<file path="config.mk">
export PLATFORM = asap7
export DESIGN_NAME = dsm_sample_sched
export DESIGN_NICKNAME = d
export VERILOG_FILES = /design/src/rtl/dsm_sample_sched_pkg.sv /design/src/rtl/dsm_pair_fifo.sv /design/src/rtl/dsm_sample_sched.sv
export SDC_FILE = /design/constraint.sdc
export NUM_CORES = 1
export LEC_CHECK = 0
export BUFFER_PORTS_ARGS = -buffer_cell BUFx2_ASAP7_75t_R
export CAP_MARGIN = 5
export CORE_ASPECT_RATIO = 0.8
export CORE_MARGIN = 0.5
export CORE_UTILIZATION = 42
export CORNER = BC
export DETAILED_ROUTE_END_ITERATION = 8
export SYNTH_ARGS = -nofsm -noshare
export SYNTH_HDL_FRONTEND = slang
export SYNTH_SLANG_ARGS = --single-unit
export TNS_END_PERCENT = 1
</file>
<file path="constraint.sdc">
# times in ps, capacitances in fF
create_clock -name clk -period 671 [get_ports clk]
set_clock_uncertainty 10 [all_clocks]
set_input_delay 67.1 -clock clk [delete_from_list [all_inputs] [get_ports clk]]
set_output_delay 67.1 -clock clk [all_outputs]
set_load 3 [all_outputs]
</file>
<file path="src/rtl/dsm_sample_sched_pkg.sv">
// Shared types and helpers for the delta-sigma sample scheduler.
package dsm_sample_sched_pkg;

  typedef enum logic [1:0] {
    ST_IDLE    = 2'd0,
    ST_RUN     = 2'd1,
    ST_STARVED = 2'd2
  } state_t;

  // Ceiling log2 usable in constant expressions (port widths, localparams).
  function automatic int clog2(input int value);
    int r;
    r = 0;
    for (int v = value - 1; v > 0; v = v >> 1) r++;
    return r;
  endfunction

  // Offset-binary zero: 2^(width-1).
  function automatic logic [31:0] midscale(input int width);
    return 32'd1 << (width - 1);
  endfunction

endpackage

</file>
<file path="src/rtl/dsm_pair_fifo.sv">
// Synchronous FIFO of stereo pairs with an extra pointer bit to tell full
// from empty. Flush clears it in one cycle and overrides push and pop.
module dsm_pair_fifo
  import dsm_sample_sched_pkg::*;
#(
  parameter int WIDTH = 24,
  parameter int DEPTH = 4
) (
  input  logic                   clk,
  input  logic                   aclr_n,
  input  logic                   i_flush,
  input  logic                   i_push,
  input  logic                   i_pop,
  input  logic [WIDTH-1:0]       i_data,
  output logic [WIDTH-1:0]       o_data,
  output logic [clog2(DEPTH):0]  o_level,
  output logic                   o_full,
  output logic                   o_empty
);

  localparam int AW = clog2(DEPTH);

  logic [WIDTH-1:0] r_mem [DEPTH];
  logic [AW:0]      r_wr_ptr;
  logic [AW:0]      r_rd_ptr;
  logic             w_push_ok;
  logic             w_pop_ok;

  assign o_level   = r_wr_ptr - r_rd_ptr;
  assign o_full    = (o_level == (AW + 1)'(DEPTH));
  assign o_empty   = (o_level == '0);
  // A full FIFO refuses pushes even when a pop frees a slot this cycle.
  assign w_push_ok = i_push && !o_full && !i_flush;
  assign w_pop_ok  = i_pop && !o_empty && !i_flush;
  assign o_data    = r_mem[r_rd_ptr[AW-1:0]];

  // Pointer update; flush empties the FIFO by rewinding both pointers.
  // NOTE: sequential state uses <= so every flop samples pre-edge values.
  always_ff @(posedge clk or negedge aclr_n) begin
    if (!aclr_n) begin
      r_wr_ptr <= '0;
      r_rd_ptr <= '0;
    end else if (i_flush) begin
      r_wr_ptr <= '0;
      r_rd_ptr <= '0;
    end else begin
      if (w_push_ok) r_wr_ptr <= r_wr_ptr + (AW + 1)'(1);
      if (w_pop_ok)  r_rd_ptr <= r_rd_ptr + (AW + 1)'(1);
    end
  end

  // Storage write.
  // NOTE: the array has no reset; entries are only read after being written.
  always_ff @(posedge clk) begin
    if (w_push_ok) r_mem[r_wr_ptr[AW-1:0]] <= i_data;
  end

endmodule

</file>
<file path="src/rtl/dsm_sample_sched.sv">
// Sample-rate scheduler: buffers stereo PCM pairs and presents one pair per
// sample tick to the delta-sigma modulator, handling prime/underrun/disable.
module dsm_sample_sched
  import dsm_sample_sched_pkg::*;
#(
  parameter int DSM_WIDTH   = 12,
  parameter int FIFO_DEPTH  = 4,
  parameter int PRIME_LEVEL = 2,
  parameter int DIV_WIDTH   = 16
) (
  input  logic                        clk,
  input  logic                        aclr_n,
  input  logic                        enable,
  input  logic [DIV_WIDTH-1:0]        rate_div,
  input  logic                        in_valid,
  output logic                        in_ready,
  input  logic [DSM_WIDTH-1:0]        in_left,
  input  logic [DSM_WIDTH-1:0]        in_right,
  output logic [DSM_WIDTH-1:0]        left_pcm,
  output logic [DSM_WIDTH-1:0]        right_pcm,
  output logic                        sample_tick,
  output logic [clog2(FIFO_DEPTH):0]  fifo_level,
  output logic                        running,
  output logic                        underrun,
  input  logic                        underrun_clr
);

  localparam int LVL_W = clog2(FIFO_DEPTH) + 1;
  localparam logic [DSM_WIDTH-1:0] MIDSCALE  = DSM_WIDTH'(midscale(DSM_WIDTH));
  localparam logic [LVL_W-1:0]     PRIME_LVL = LVL_W'(PRIME_LEVEL);

  state_t                  r_state;
  state_t                  w_next_state;
  logic [DIV_WIDTH-1:0]    r_cnt;
  logic                    w_tick;
  logic                    w_pop;
  logic                    w_starve;
  logic                    w_force_mid;
  logic                    w_full;
  logic                    w_empty;
  logic [2*DSM_WIDTH-1:0]  w_fifo_data;

  dsm_pair_fifo #(
    .WIDTH (2 * DSM_WIDTH),
    .DEPTH (FIFO_DEPTH)
  ) u_fifo (
    .clk     (clk),
    .aclr_n  (aclr_n),
    .i_flush (!enable),
    .i_push  (in_valid),
    .i_pop   (w_pop),
    .i_data  ({in_left, in_right}),
    .o_data  (w_fifo_data),
    .o_level (fifo_level),
    .o_full  (w_full),
    .o_empty (w_empty)
  );

  assign in_ready = !w_full;
  // Counter parked at 0 while disabled, so the first enabled cycle ticks.
  assign w_tick   = enable && (r_cnt == '0);

  // Rate divider: count down, reload rate_div on reaching zero.
  always_ff @(posedge clk or negedge aclr_n) begin
    if (!aclr_n)             r_cnt <= '0;
    else if (!enable)        r_cnt <= '0;
    else if (r_cnt == '0)    r_cnt <= rate_div;
    else                     r_cnt <= r_cnt - DIV_WIDTH'(1);
  end

  // FSM state register.
  always_ff @(posedge clk or negedge aclr_n) begin
    if (!aclr_n) r_state <= ST_IDLE;
    else         r_state <= w_next_state;
  end

  // FSM next-state logic; disable overrides every state.
  // NOTE: the default assignment first keeps this block free of latches.
  always_comb begin
    w_next_state = r_state;
    if (!enable) begin
      w_next_state = ST_IDLE;
    end else begin
      case (r_state)
        ST_IDLE:    if (fifo_level >= PRIME_LVL) w_next_state = ST_RUN;
        ST_RUN:     if (w_starve)                w_next_state = ST_STARVED;
        ST_STARVED: if (w_pop)                   w_next_state = ST_RUN;
        default:                                 w_next_state = ST_IDLE;
      endcase
    end
  end

  // FSM outputs: pop/starve decisions use the registered FIFO level, so a
  // same-cycle push into an empty FIFO is not seen by this tick.
  always_comb begin
    running     = (r_state != ST_IDLE);
    w_pop       = w_tick && running && !w_empty;
    w_starve    = w_tick && (r_state == ST_RUN) && w_empty;
    w_force_mid = !enable || (r_state == ST_IDLE);
  end

  // Modulator-facing registers: load a popped pair, park at midscale when
  // idle or disabled, otherwise hold the last sample.
  always_ff @(posedge clk or negedge aclr_n) begin
    if (!aclr_n) begin
      left_pcm    <= MIDSCALE;
      right_pcm   <= MIDSCALE;
      sample_tick <= 1'b0;
    end else begin
      sample_tick <= w_pop;
      if (w_pop) begin
        left_pcm  <= w_fifo_data[2*DSM_WIDTH-1:DSM_WIDTH];
        right_pcm <= w_fifo_data[DSM_WIDTH-1:0];
      end else if (w_force_mid) begin
        left_pcm  <= MIDSCALE;
        right_pcm <= MIDSCALE;
      end
    end
  end

  // Sticky underrun flag; a new underrun beats a simultaneous clear.
  always_ff @(posedge clk or negedge aclr_n) begin
    if (!aclr_n)           underrun <= 1'b0;
    else if (w_starve)     underrun <= 1'b1;
    else if (underrun_clr) underrun <= 1'b0;
  end

endmodule

</file>
<file path="asap7_excerpts/config.mk">
# From asap7/config.mk (excerpt)
# A value set with ?= is a default, which the design's own settings replace.
export DONT_USE_CELLS          = *x1p*_ASAP7* *xp*_ASAP7*
export DONT_USE_CELLS          += SDF* ICG*
export MIN_ROUTING_LAYER       ?= M2
export MIN_CLK_ROUTING_LAYER   ?= M4
export MAX_ROUTING_LAYER       ?= M7
</file>
<file path="asap7_excerpts/tech.lef">
# From asap7/lef/asap7_tech_1x_201209.lef (excerpt)
LAYER M1
  TYPE ROUTING ;
  DIRECTION VERTICAL ;
  PITCH 0.036 ;
  WIDTH 0.018 ;
END M1
LAYER M2
  TYPE ROUTING ;
  DIRECTION HORIZONTAL ;
  WIDTH 0.018 ;
  PITCH 0.045 0.036 ;
END M2
LAYER M3
  TYPE ROUTING ;
  DIRECTION VERTICAL ;
  PITCH 0.036 ;
  WIDTH 0.018 ;
END M3
LAYER M4
  TYPE ROUTING ;
  DIRECTION HORIZONTAL ;
  PITCH 0.048 ;
  WIDTH 0.024 ;
END M4
LAYER M5
  TYPE ROUTING ;
  DIRECTION VERTICAL ;
  PITCH 0.048 ;
  WIDTH 0.024 ;
END M5
LAYER M6
  TYPE ROUTING ;
  DIRECTION HORIZONTAL ;
  PITCH 0.064 ;
  WIDTH 0.032 ;
END M6
LAYER M7
  TYPE ROUTING ;
  DIRECTION VERTICAL ;
  PITCH 0.064 ;
  WIDTH 0.032 ;
  TYPE ROUTING ;
  DIRECTION VERTICAL ;
END M7
# From asap7/lef/asap7sc7p5t_28_R_1x_220121a.lef (excerpt)
SITE asap7sc7p5t
  CLASS CORE ;
  SIZE 0.054 BY 0.270 ;
END asap7sc7p5t
</file>
<file path="asap7_excerpts/setRC.tcl">
# From asap7/setRC.tcl (excerpt)
# kohm/um and fF/um, for estimates until the routed wires are extracted.
set_layer_rc -layer M2 -resistance 4.62311E-02 -capacitance 1.84542E-01
set_layer_rc -layer M3 -resistance 3.63251E-02 -capacitance 1.53955E-01
set_layer_rc -layer M4 -resistance 2.03083E-02 -capacitance 1.89434E-01
set_layer_rc -layer M5 -resistance 1.93005E-02 -capacitance 1.71593E-01
set_layer_rc -layer M6 -resistance 1.18619E-02 -capacitance 1.76146E-01
set_layer_rc -layer M7 -resistance 1.25311E-02 -capacitance 1.47030E-01
set_wire_rc -signal -resistance 3.23151E-02 -capacitance 1.73323E-01
set_wire_rc -clock -resistance 5.13971E-02 -capacitance 1.44549E-01
</file>
<file path="asap7_excerpts/cells.lib">
/* Parts of the Liberty data used for synthesis and timing (excerpt, values as in the source). It
   holds, for a selection of cell families, the type with the most total area after synthesis of the
   first run. It also covers part of the worst setup path after synthesis of the first run. Delay
   tables are given for some arcs of that path, cut to the rows and columns near its slews and
   loads. The other tables are samples, cut to their first index points. All files have the units
   and conditions of the first. Everything else is left out. */
/* asap7/lib/NLDM/asap7sc7p5t_AO_RVT_FF_nldm_211120.lib.gz */
library (asap7sc7p5t_AO_RVT_FF_nldm_211120) {
  delay_model : table_lookup;
  capacitive_load_unit (1,ff);
  leakage_power_unit : "1pW";
  time_unit : "1ps";
  voltage_unit : "1V";
  nom_temperature : 0;
  nom_voltage : 0.77;
  operating_conditions (PVT_0P77V_0C) {
    process : 1;
    temperature : 0;
    voltage : 0.77;
  }
  power_lut_template (power_template_7x7_x1) {
    variable_1 : input_transition_time;
    variable_2 : total_output_net_capacitance;
  }
  cell (AO21x1_ASAP7_75t_R) {
    area : 0.08748;
    leakage_power () {
      value : 82.0151;
    }
    pin (Y) {
      direction : output;
      function : "(A1 * A2) + (B)";
      internal_power () {
        related_pin : "B";
        when : "(!A1 * !A2)";
        rise_power (power_template_7x7_x1) {
          index_1 ("5, 10, 20");
          index_2 ("0.72, 1.44, 2.88");
          values ( \
            "0.124563, 0.130423, 0.135505", \
            "0.118582, 0.123404, 0.128664", \
            "0.11508, 0.119451, 0.125006" \
          );
        }
      }
    }
    pin (A1) {
      direction : input;
      capacitance : 0.620008;
    }
    pin (A2) {
      direction : input;
      capacitance : 0.634173;
    }
    pin (B) {
      direction : input;
      capacitance : 0.634463;
    }
  }
}
/* asap7/lib/NLDM/asap7sc7p5t_INVBUF_RVT_FF_nldm_220122.lib.gz */
library (asap7sc7p5t_INVBUF_RVT_FF_nldm_211120) {
  lu_table_template (delay_template_7x7_x1) {
    variable_1 : input_net_transition;
    variable_2 : total_output_net_capacitance;
  }
  cell (BUFx12f_ASAP7_75t_R) {
    area : 0.26244;
    pin (Y) {
      direction : output;
      function : "A";
      timing () {
        related_pin : "A";
        timing_sense : positive_unate;
        timing_type : combinational;
        cell_fall (delay_template_7x7_x1) {
          index_1 ("10, 20");
          index_2 ("11.52, 23.04");
          values ( \
            "15.603, 18.5397", \
            "18.6264, 21.5805" \
          );
        }
      }
    }
    pin (A) {
      direction : input;
      capacitance : 2.60175;
    }
  }
  cell (INVx1_ASAP7_75t_R) {
    area : 0.04374;
    pin (Y) {
      direction : output;
      function : "!A";
      timing () {
        related_pin : "A";
        timing_sense : negative_unate;
        timing_type : combinational;
        cell_fall (delay_template_7x7_x1) {
          index_1 ("5, 10, 20");
          index_2 ("0.72, 1.44, 2.88");
          values ( \
            "4.69356, 6.37879, 9.72935", \
            "5.91043, 7.93671, 11.3697", \
            "7.4414, 10.1602, 14.3589" \
          );
        }
      }
    }
    pin (A) {
      direction : input;
      capacitance : 0.683716;
    }
  }
}
/* asap7/lib/NLDM/asap7sc7p5t_OA_RVT_FF_nldm_211120.lib.gz */
library (asap7sc7p5t_OA_RVT_FF_nldm_211120) {
  cell (OA21x2_ASAP7_75t_R) {
    area : 0.10206;
    leakage_power () {
      value : 118.393;
    }
    pin (Y) {
      direction : output;
      function : "(A1 * B) + (A2 * B)";
    }
    pin (A1) {
      direction : input;
      capacitance : 0.618357;
    }
    pin (A2) {
      direction : input;
      capacitance : 0.64849;
    }
    pin (B) {
      direction : input;
      capacitance : 0.636321;
    }
  }
}
/* asap7/lib/NLDM/asap7sc7p5t_SIMPLE_RVT_FF_nldm_211120.lib.gz */
library (asap7sc7p5t_SIMPLE_RVT_FF_nldm_250407) {
  lu_table_template (delay_template_7x7) {
    variable_1 : input_net_transition;
    variable_2 : total_output_net_capacitance;
  }
  cell (NAND2x1_ASAP7_75t_R) {
    area : 0.08748;
    pin (Y) {
      direction : output;
      function : "(!A) + (!B)";
      timing () {
        related_pin : "A";
        timing_sense : negative_unate;
        timing_type : combinational;
        cell_rise (delay_template_7x7) {
          index_1 ("10, 20, 40");
          index_2 ("1.44, 2.88, 5.76");
          values ( \
            "11.4082, 15.3268, 23.0008", \
            "14.6909, 18.764, 26.4519", \
            "19.5726, 24.8797, 33.49" \
          );
        }
      }
    }
    pin (A) {
      direction : input;
      capacitance : 1.07898;
    }
    pin (B) {
      direction : input;
      capacitance : 1.08055;
    }
  }
  cell (OR3x1_ASAP7_75t_R) {
    area : 0.08748;
    pin (Y) {
      direction : output;
      function : "(A) + (B) + (C)";
      timing () {
        related_pin : "A";
        timing_sense : positive_unate;
        timing_type : combinational;
        cell_fall (delay_template_7x7) {
          index_1 ("10, 20");
          index_2 ("0.72, 1.44");
          values ( \
            "19.2306, 21.7854", \
            "22.079, 24.6317" \
          );
        }
      }
    }
    pin (A) {
      direction : input;
      capacitance : 0.653695;
    }
    pin (B) {
      direction : input;
      capacitance : 0.613187;
    }
    pin (C) {
      direction : input;
      capacitance : 0.646268;
    }
  }
}
/* asap7/lib/NLDM/asap7sc7p5t_SEQ_RVT_FF_nldm_220123.lib */
library (asap7sc7p5t_SEQ_RVT_FF_nldm_220123) {
  power_lut_template (passive_power_template_7x1) {
    variable_1 : input_transition_time;
  }
  cell (DFFHQNx1_ASAP7_75t_R) {
    area : 0.2916;
    leakage_power () {
      value : 150.698;
    }
    pin (QN) {
      direction : output;
      function : "IQN";
    }
    pin (CLK) {
      direction : input;
      capacitance : 0.52201;
      internal_power () {
        when : "(!D * !QN)";
        fall_power (passive_power_template_7x1) {
          index_1 ("5, 10");
          values ( \
            "0.729938, 0.724046" \
          );
        }
      }
    }
    pin (D) {
      direction : input;
      capacitance : 0.62135;
    }
    ff (IQN,IQNN) {
      clocked_on : "CLK";
      next_state : "!D";
    }
  }
}
</file>
Use of the excerpt's cells after synthesis of the first run
cells by type
  cell type         count  total area (um^2)
  DFFHQNx1          96     27.994
  AO21x1            106    9.273
  OA21x2            78     7.961
  NAND2x1           63     5.511
  INVx1             38     1.662
  BUFx12f           2      0.525
  OR3x1             5      0.437
  other types (30)  334    48.304
  total             722    101.666

Slew, load and delay along the worst setup path after synthesis of the first run
OpenSTA, ideal clock, no wires.

launch
  kind = register to register
  launch clock arrival = 0.0 ps

arc by arc
  cell type    timing arc  transitions   input slew (ps)  fanout  load capacitance (fF)  cell delay (ps)
  DFFASRHQNx1  CLK -> QN   rise -> rise  0.0              1       1.33                   38.4
  BUFx6f       A -> Y      rise -> rise  17.7             10      6.93                   17.0
  INVx1        A -> Y      rise -> fall  10.5             3       1.73                   8.8
  BUFx2        A -> Y      fall -> fall  11.0             10      6.23                   21.9
  BUFx2        A -> Y      fall -> fall  18.4             10      7.64                   25.9
  NAND2x1      A -> Y      fall -> rise  21.9             1       1.65                   15.8
  FAx1         CI -> CON   rise -> fall  18.0             1       1.70                   19.0
  XNOR2x1      B -> Y      fall -> fall  29.0             1       1.08                   20.2
  XOR2x2       B -> Y      fall -> rise  13.8             6       8.53                   37.5
  INVx6        A -> Y      rise -> fall  29.5             9       8.23                   11.0
  OR3x1        A -> Y      fall -> fall  13.6             1       0.63                   19.9
  OA21x2       B -> Y      fall -> fall  8.2              1       1.33                   13.4
  BUFx6f       A -> Y      fall -> fall  8.0              6       9.16                   15.9
  BUFx12f      A -> Y      fall -> fall  11.2             10      13.34                  16.4
  OAI22x1      A2 -> Y     fall -> rise  10.3             1       0.62                   8.7

at the end point
  arrival = 289.8 ps
  data required time = 645.7 ps
  path slack = 355.9 ps

==> impl_results.md, run 1 <==
- Status: finished clean
- WL M3: 915 um
- Core Box Area: 239 um^2
- Dominant synthesized flop cell: DFFHQNx1
- XOR/XNOR share of the synthesized area: 2.55%
- RSZ-0062 raised after global routing: no
- Initial Util: between 40% and 50%
- Hold depth: 2
- Post-CTS Resized: 0
- Nets@finish: 866
- Critical Path AT: 451 ps
- Dominant delay contributor by cell family on the critical path: flip-flops
- Synthesized cell area: a little over 100 um^2
- Fin Setup TNS: 0 ps
- FFs w/ async S/R, synth: 34.2%
- CTS tree: done
- Total track usage: 8.66%
- 1st-pass router iterations: 4
- Clock Path Buffers: 2
- Largest stage delay, worst path: 112 ps
- Max-slew violations: 0
- DRT iter0 DRCs: 135
- Die W: between 15 and 20 um
- Drt drc: 0
- HP Class: input port to flip-flop
- First-pass GRT wire length: 3060 um
- Final hold violations: 0
- Drt total wl: 1880 um
- Cell row count: a little over 50
- Worst-Margin Slew: 203 ps
- R2R Path Start: u_fifo.r_rd_ptr[1]
- Synthesis-stage register bit count: 146
- M4 wire length: 136 um
- Vias per cell: ~7
- CTS root buffer: BUFx4
- Clock-pin slew on the worst setup and hold paths: 13 ps
- Largest net degree at the start of global routing: 55
- Post-synthesis compound-gate area fraction: 23.4%
- Number of setup buffers added after CTS: 0
- Max Freq: 2450 MHz
- Worst path buffer plus inverter count: 2
- Max Cap Viol: 0
- Yosys top cell area share: 27.5%
- Dominant cells by area after synthesis: DFFHQNx1 28%, DFFASRHQNx1 19%, AO21x1 9.1%
- LEAKAGE: approximately 66 nW
- Largest family of logic cells by synthesized area: compound AO/OA/AOI/OAI gates
- Synthesized area per cell: 0.141 um^2
- # hold bufs at CTS: 0
- Gr ovfl total: 0
- Most frequent cell after synthesis: AO21x1
- Final setup vio count: 0
- Port Buf Inserts: 75
- Crit-path max FO: 30
- Worst EP required: 714 ps
- Simple-gate share of the synthesized area: 21.2%
- Final HPWL DP: 1190 um
- Vias in the first global route: between 6000 and 7000
- Syn-to-layout area delta: 11.2%
- Die Height: 14.9 um
- Post-synth top cells: 106 x AO21x1, 96 x DFFHQNx1, 78 x OA21x2
- CTS H-tree lvls: 4
- Critical R2R Capture: u_fifo.r_mem[3][18]
- Hold Startpoint: rate_div[2]
- Biggest area consumer among synthesized cells: DFFHQNx1
- Worst hold endpoint: r_cnt[2]
- Die area: 274 um^2
- Routed wire per std cell: 2.01 um
- Rel. slew slack: 36.7%
- Antenna-violating nets left: 0
- Critical Path Start Type: flip-flop
- Depth of the worst register-to-register path: 8
- Share of cells above drive strength 1: 37.2%
- Io pins: 76
- Worst Setup End Kind: flip-flop
- Max IR drop VDD: 2.40 mV
- Final hold slack: 8.87 ps
- DR vias: 6597
- Worst skew pair latency: 63 ps
- PwrDens: 11000 nW/um^2
- Mapped Cells: around 720
- Cell Chain, Critical Path: FAx1 -> XNOR2x1 -> XOR2x2 -> INVx6 -> AO21x1 -> BUFx3 -> NAND2x1 -> OA21x2
- Period minus WS final: 408 ps
- Sink Count: around 150
- FF-to-FF setup slack: between 200 and 300 ps
- Ys Warns: 1
- CTS Buf Count: 17
- Post-synthesis adder-cell area fraction: less than 1%
- Register area share after synthesis: 46.2%
- CP max stage cell: DFFASRHQNx1
- Setup CP Type: flip-flop to flip-flop
- M2 WL: 780 um
- Distinct cells, synth: 37
- Routability-driven placement congestion ratio: 0.526
- Antenna Cells: 0
- Final worst path period share: 60.8%
==> power by group <==
part | leakage (nW) | total (mW) | switching (mW) | internal (mW)
logic | 42.1 | 0.418 | 0.169 | 0.249
clock network | 4.74 | 0.326 | 0.138 | 0.188
registers | 19.2 | 0.497 | 0.0678 | 0.429
total | 66.0 | 1.24 | 0.375 | 0.866
==> worst max path at each step <==
stage	slack, ps	end	cells after the start	start
2_1_floorplan	356	left_pcm[10]	14	u_fifo.r_rd_ptr[0]
3_3_place_gp	273	u_fifo.r_mem[3][0]	8	u_fifo.r_rd_ptr[1]
3_5_place_dp	265	u_fifo.r_mem[3][21]	8	u_fifo.r_rd_ptr[1]
4_1_cts	266	in_ready	6	u_fifo.r_rd_ptr[1]
5_1_grt	247	u_fifo.r_mem[3][22]	8	u_fifo.r_rd_ptr[1]
6_report	263	u_fifo.r_mem[3][18]	8	u_fifo.r_rd_ptr[1]
==> cells in the final DEF, fill, tap and decap left out, types with 2 or more instances in the layout <==
cell type      n
OAI22x1       22
AOI21x1        3
NAND2x2        3
OA22x2         2
AND4x1        12
OR3x1          5
XNOR2x1        2
OR4x1          2
INVx5          4
NAND2x1       63
DFFHQNx1      96
BUFx2         76
XNOR2x2       11
TIEHIx1       50
OR2x2         26
XOR2x2         3
BUFx10        16
INVx4          2
INVx1         38
DFFASRHQNx1   50
BUFx3          4
OA211x2       14
BUFx12         3
OA21x2        78
AND5x1         2
AND2x2        53
OAI21x1        5
INVx3          4
AND3x1        15
AND2x4         5
AO21x1       106
NOR2x1        49
==> cells by family (layout without fill, tap and decap cells) <==
kind of cell / after synthesis / count (layout)
other cells: 1 / 50
compound gates: 233 / 233
xor+xnor: 16 / 16
simple gates: 237 / 237
flops: 146 / 146
buf+inv: 88 / 150
fa+ha+maj: 1 / 1
==> area by class of cell <==
type | count | area [um^2]
Clock buffer | 22 | 4.32
Clock inverter | 10 | 0.875
Fill cell | 1230 | 126
Inverter | 39 | 1.78
Multi-Input combinational cell | 487 | 48.1
Sequential cell | 146 | 46.9
Tap cell | 102 | 2.97
Tie cell | 50 | 2.19
Timing Repair Buffer | 79 | 5.82
==> routing by layer <==
layer  track usage [%]  up-vias  part of all wire [%]
M3                17.1      303                    49
M2                20.1     3669                    41
M4                2.67       61                   7.2
M1                   -     2564                     -
M5                2.48        0                   2.5
M6                   0        0                     0
M7                   0        -                     0
==> through the flow <==
step | cells | power [mW] | area (um^2) | utilization (%) | setup slack (ps)
final | 935 | 1.24 | 113 | 47.3 | 263
after global routing | 935 | 1.28 | 113 | 47.3 | 247
after CTS | 935 | 1.25 | 113 | 47.3 | 266
after detailed placement | 903 | 0.921 | 108 | 45.2 | 265
after global placement | 903 | 0.917 | 108 | 45.2 | 273
after floorplan | 771 | 0.890 | 104 | - | 356
==> registers in the layout (all words and copies together) (netlist names) <==
register         flops
u_fifo.r_wr_ptr      3
u_fifo.r_mem        96
sample_tick          1
u_fifo.r_rd_ptr      3
right_pcm           12
r_cnt               16
underrun             1
left_pcm            12
r_state              2
No activity file was read; power rests on OpenSTA's default activity.
==> run 2, diff against run 1 <==
--- a/config.mk
+++ b/config.mk
@@ -5,6 +5,7 @@
 export SDC_FILE = /design/constraint.sdc
 export NUM_CORES = 1
 export LEC_CHECK = 0
+export ABC_AREA = 1
 export BUFFER_PORTS_ARGS = -buffer_cell BUFx2_ASAP7_75t_R
 export CAP_MARGIN = 5
 export CORE_ASPECT_RATIO = 0.8
==> constraint.sdc (replaced) <==
# times in ps, capacitances in fF
create_clock -name clk -period 410 [get_ports clk]
set_clock_uncertainty 10 [all_clocks]
set_input_delay 41 -clock clk [delete_from_list [all_inputs] [get_ports clk]]
set_output_delay 41 -clock clk [all_outputs]
set_load 3 [all_outputs]
==> run 2 against run 1 <==
- routed wire length is 23% higher
- flip-flop and latch count is the same
- synthesized cell count increased by 25%
- clock-buffer cell count is 3 higher
- cell count up 25%
- sequential share of layout area is 7.1 points lower
- power grew 56%
- via count up 17%
- critical endpoint is now u_fifo.r_mem[1][22]
- global-route usage increased by 0.31 points
- die area grew 18%
==> impl_results.md, run 2 <==
- Gr ovfl total: 0
- Largest net degree at the start of global routing: 55
- CTS Buf Count: 17
- Synthesis-stage register bit count: 146
- Total track usage: 8.97%
- Final hold slack: 2.18 ps
- Critical Path Start Type: flip-flop
- Drt drc: 0
- Nets@finish: 1090
- Most frequent cells in the layout: 226 x NAND2x1, 132 x BUFx2, 131 x INVx1, 97 x NAND3x1, 96 x DFFHQNx1
- DP Area: 127 um^2
- Area of the multi-input gates: between 60 and 70 um^2
- CTS tree: done
- Ys Warns: 1
- Vias in the first global route: 6927
- Layout Utilization: 47.7%
- Mapped Cells: between 900 and 1000
- Routed wire per std cell: 1.98 um
- Vias per cell: 6.58
- Biggest area consumer among synthesized cells: DFFHQNx1
- Die area: 322 um^2
- CTS H-tree lvls: 4
- Seq. cell area: between 40 and 50 um^2
- Cell Chain, Critical Path: BUFx3 -> XOR2x2 -> NOR2x2 -> INVx2 -> OAI21x1 -> NOR2x2 -> NAND2x2 -> NAND2x1 -> NAND2x1
- Antenna Cells: 0
- Dpl cells: about 1100
- Initial Util: 42.2%
- Dominant synthesized flop cell: DFFHQNx1
- Layout Cells excl Fill: 1169
- Setup CP Type: flip-flop to flip-flop
- Worst Setup End Kind: flip-flop
- Routability-driven placement congestion ratio: 0.543
- CTS root buffer: BUFx4
- Period minus WS final: 341 ps
- Distinct cells, synth: 34
- Core Box Area: 286 um^2
- Clock-pin slew on the worst setup and hold paths: 13 ps
- Synthesized area per cell: 0.133 um^2
- Depth of the worst register-to-register path: 9
- Post-synth top cells: 226 x NAND2x1, 131 x INVx1, 97 x NAND3x1
- Die W: 20.0 um
- Worst EP required: about 450 ps
- Sink Count: 146
- Worst skew pair latency: roughly 63 ps
- Most frequent cell after synthesis: NAND2x1
- HP Class: input port to asynchronous set/reset pin
- DR vias: just under 8000
- FFs w/ async S/R, synth: 34.2%
- Max IR drop VDD: about 4.4 mV
- First-pass GRT wire length: 3640 um
- Max-slew violations: 0
- Die Height: 16.2 um
- Rel. slew slack: 45.6%
- Syn-to-layout area delta: 13.0%
- Max Cap Viol: 0
- Fin Setup TNS: 0 ps
- Power Total: 1.94 mW
- Final worst path period share: between 80% and 90%
- Antenna-violating nets left: 0
- Final setup vio count: 0
- Max Freq: 2940 MHz
- Critical Path AT: between 300 and 400 ps
- LEAKAGE: roughly 80 nW
- Crit-path max FO: 33
- Most common cell after layout, fill and taps aside: NAND2x1
- Cell row count: 56
- P_sw: 0.667 mW
- Sequential power share: 39.1%
- Final Instance Area: 136 um^2
- Sw Ratio: 34.4%
- Combinational power share: 33.3%
- Dominant cells by area after synthesis: DFFHQNx1 23%, NAND2x1 16%, DFFASRHQNx1 16%
- Synthesized cell area: roughly 120 um^2
- Share of cells above drive strength 1: 26.0%
- Slack of the critical path: 69.4 ps
- RSZ-0062 raised after global routing: no
- Clock Path Buffers: 2
- Register area share after synthesis: 38.9%
- 1st-pass router iterations: 2
- Post-CTS Resized: 0
- Dpl ws: 71.2 ps
- Drt total wl: 2310 um
- Worst-Margin Slew: 174 ps
- Io pins: 76
- Pint: 1.27 mW
- PwrDens: 14200 nW/um^2
- Final HPWL DP: 1520 um
- # fillers: 1526
- Clock network power share: 27.5%
- DRT iter0 DRCs: 104
- Final hold violations: 0
- Number of flip-flops in the largest register: 96
- Port Buf Inserts: 75
- Largest stage delay, worst path: 60 ps
- Status: finished clean
- CP max stage cell: NAND2x2
- Yosys top cell area share: 23.2%
run 2: timing repair:
| action | in CTS | in global routing |
|---|---|---|
| setup buffers | 0 | 0 |
| endpoints found under the hold margin | 115 | 0 |
| hold buffers | 54 | 0 |
run 2: layout make-up:
cell class	instances	area share [%]
Tap cell	112	2.39
Tie cell	50	1.60
Sequential cell	146	34.4
Inverter	132	4.24
Clock buffer	25	3.38
Clock inverter	7	0.406
Timing Repair Buffer	144	8.03
Multi-Input combinational cell	553	45.5
run 2: worst paths after layout:
| check | start | to | slack (ps) |
|---|---|---|---|
| min in group clk | rate_div[11] | r_cnt[11] | 4 |
| max reg2reg | u_fifo.r_wr_ptr[1] | u_fifo.r_mem[1][22] | 69 |
| min reg2reg | left_pcm[11] | left_pcm[11] | 31 |
| max in group asynchronous | aclr_n | left_pcm[11] | 320 |
| max | u_fifo.r_wr_ptr[1] | u_fifo.r_mem[1][22] | 69 |
| min | aclr_n | r_cnt[3] | 2 |
run 2: cells by family (layout without fill, tap and decap cells):
group / Yosys count / after routing / share of synthesized area (%)
buf+inv: 205 / 308 / 9.72
compound gates: 151 / 151 / 14.0
simple gates: 389 / 389 / 35.6
flops: 146 / 146 / 38.9
other cells: 1 / 50 / 0.0362
xor+xnor: 12 / 12 / 1.59
fa+ha+maj: 1 / 1 / 0.169
run 2: worst max-delay path, delay by kind of cell (launching register included):
family | cells | cell delay (ps)
and+or+nand+nor | 5 | 134
buffers and inverters | 2 | 65
DFF | 1 | 43
xor gates and xnor gates | 1 | 37
AOI/OAI and AO/OA | 1 | 24
run 2: power groups by stage:
stage	clock, mW	sequential [mW]	combinational (mW)
floorplan	0	0.766	0.579
global route	0.557	0.765	0.680
finish	0.533	0.759	0.646
CTS	0.542	0.759	0.649
global placement	0	0.772	0.634
detailed placement	0	0.772	0.635
run 2: routing by layer:
| layer | vias up | routed length (um) | track usage [%] |
|---|---|---|---|
| M1 | 3044 | - | - |
| M3 | 314 | 1030 | 16.3 |
| M6 | 0 | 0 | 0 |
| M4 | 51 | 162 | 2.48 |
| M2 | 4281 | 1080 | 23.5 |
| M5 | 0 | 38 | 1.87 |
| M7 | - | 0 | 0 |
==> run 3, diff against run 2 <==
==> constraint.sdc (replaced) <==
# times in ps, capacitances in fF
create_clock -name clk -period 315 [get_ports clk]
set_clock_uncertainty 10 [all_clocks]
set_input_delay 31.5 -clock clk [delete_from_list [all_inputs] [get_ports clk]]
set_output_delay 31.5 -clock clk [all_outputs]
set_load 3 [all_outputs]
==> run 3 against run 2 <==
- routed wire length down 0.61%
- die area unchanged
- non-clock buffer count up 66
- via count up 2.8%
- worst setup slack worse by 58 ps
- power up 33%
- sequential power up 30%
- sequential share of layout area down 1.4 points
- clock power up 32%
- maximum frequency up 12%
- largest cell class unchanged
==> impl_results.md, run 3 (synthesis gave the netlist of run 2 again) <==
- Cell row count: 56
- Nets@finish: between 1000 and 1500
- Syn-to-layout area delta: 17.9%
- RSZ-0062 raised after global routing: no
- Core Box Area: 286 um^2
- LEAKAGE: approximately 83 nW
- Setup CP Type: flip-flop to flip-flop
- Antenna Cells: 0
- Dpl cells: approximately 1100
- Drt drc: 0
- Io pins: 76
- Layout Cells excl Fill: 1235
- Period minus WS final: 304 ps
- CTS H-tree lvls: 4
- DR vias: 7902
- Worst-Margin Slew: approximately 130 ps
- Die area: between 300 and 400 um^2
- Gr ovfl total: 0
- Number of setup buffers added after CTS: 0
- Drt total wl: 2300 um
- Vias in the first global route: 7117
- Final setup vio count: 0
- Final worst path period share: 96.5%
- PwrDens: ~18000 nW/um^2
- Max Freq: ~3300 MHz
- First-pass GRT wire length: 3630 um
- Dpl ws: 8.28 ps
- Initial Util: 42.2%
- CTS Buf Count: 17
- Fin Setup TNS: 0 ps
- Final hold violations: 0
- Crit-path max FO: 40
- Number of flip-flops in the largest register: 96
- R2R Path Start: u_fifo.r_rd_ptr[0]
- Share of cells above drive strength 1: 30.5%
- Area of the multi-input gates: 62.1 um^2
- Layout Utilization: 49.8%
- 1st-pass router iterations: 3
- Routability-driven placement congestion ratio: about 0.55
- Most common cell after layout, fill and taps aside: NAND2x1
- Die Height: between 15 and 20 um
- Rel. slew slack: 60.8%
- DRT iter0 DRCs: 93
- Port Buf Inserts: 75
- Routed wire per std cell: roughly 1.9 um
- # fillers: 1493
- Total track usage: 8.93%
- Critical Path Start Type: flip-flop
- Vias per cell: between 6 and 7
- Most frequent cells in the layout: 226 x NAND2x1, 184 x BUFx2, 129 x INVx1, 97 x NAND3x1, 96 x DFFHQNx1
- CTS tree: done
- Cell Chain, Critical Path: INVx4 -> NAND2x1 -> FAx1 -> XOR2x2 -> XOR2x2 -> OAI21x1 -> NOR2x2 -> BUFx6f -> AO21x1 -> NAND2x1
- Seq. cell area: approximately 47 um^2
- Antenna-violating nets left: 0
- CP max stage cell: DFFASRHQNx1
- Max IR drop VDD: 6.70 mV
- HP Class: input port to asynchronous set/reset pin
- Sink Count: 146
- Worst skew pair latency: 63 ps
- Largest net degree at the start of global routing: 41
- Max-slew violations: 0
- CTS root buffer: BUFx4
- Worst EP required: 357 ps
- M4 wire length: 137 um
- Clock-pin slew on the worst setup and hold paths: roughly 13 ps
- Clock Path Buffers: 2
- M2 WL: between 1000 and 1500 um
- Max Cap Viol: 0
- Final HPWL DP: 1490 um
- Critical Path AT: 346 ps
- Slack of the critical path: roughly 11 ps
- CP startpoint: u_fifo.r_rd_ptr[0]
- Die W: 20.0 um
- Worst Setup End Kind: flip-flop
- Final hold slack: 3.36 ps
- Largest stage delay, worst path: 54 ps
- WL M3: 1060 um
- Status: finished clean
==> run 3: timing repair <==
action                                 4_1_cts  5_1_grt
hold buffers                               107        1
gates resized for setup                      0        0
endpoints found under the hold margin      150        1
==> run 3: cell type report <==
| class | instances | area share (%) |
|---|---|---|
| Clock buffer | 20 | 2.85 |
| Clock inverter | 12 | 1.26 |
| Inverter | 132 | 4.13 |
| Multi-Input combinational cell | 553 | 43.6 |
| Sequential cell | 146 | 33.0 |
| Tap cell | 112 | 2.29 |
| Tie cell | 50 | 1.54 |
| Timing Repair Buffer | 210 | 11.3 |
==> run 3: where the power goes <==
group / internal, mW / switching, mW
combinational: 0.366 / 0.511
clock: 0.388 / 0.317
sequential: 0.907 / 0.0793
==> run 3: worst paths after layout <==
| kind | to | slack (ps) | depth (start not counted) |
|---|---|---|---|
| worst max register to register | u_fifo.r_mem[1][3] | 11 | 10 |
| worst min-delay path | r_cnt[6] | 3 | 4 |
| max in group asynchronous | r_cnt[15] | 228 | 5 |
| min in group clk | u_fifo.r_wr_ptr[2] | 4 | 5 |
| worst max-delay path | u_fifo.r_mem[1][3] | 11 | 10 |
| worst min register to register | right_pcm[11] | 30 | 1 |
==> run 3: layer usage <==
layer	share of wire, %	track usage, %
M4	6.0	2.03
M5	1.9	1.98
M2	46	22.9
M3	46	16.9
M6	0	0
M7	0	0
==> run 3: metrics by stage <==
stage	cell area [um^2]	power, mW
after floorplan	123	1.75
after global placement	129	1.83
after detailed placement	129	1.83
after CTS	142	2.58
after global routing	142	2.65
final	142	2.57
==> run 3: worst max-delay path, delay by kind of cell, from the launching register on <==
kind,cells,cell delay (ps)
XOR/XNOR,2,55
AND/OR/NAND/NOR,3,37
flip-flops,1,54
adder cells (fa/ha/maj),1,17
AO/OA/AOI/OAI,2,57
buffers and inverters,2,38
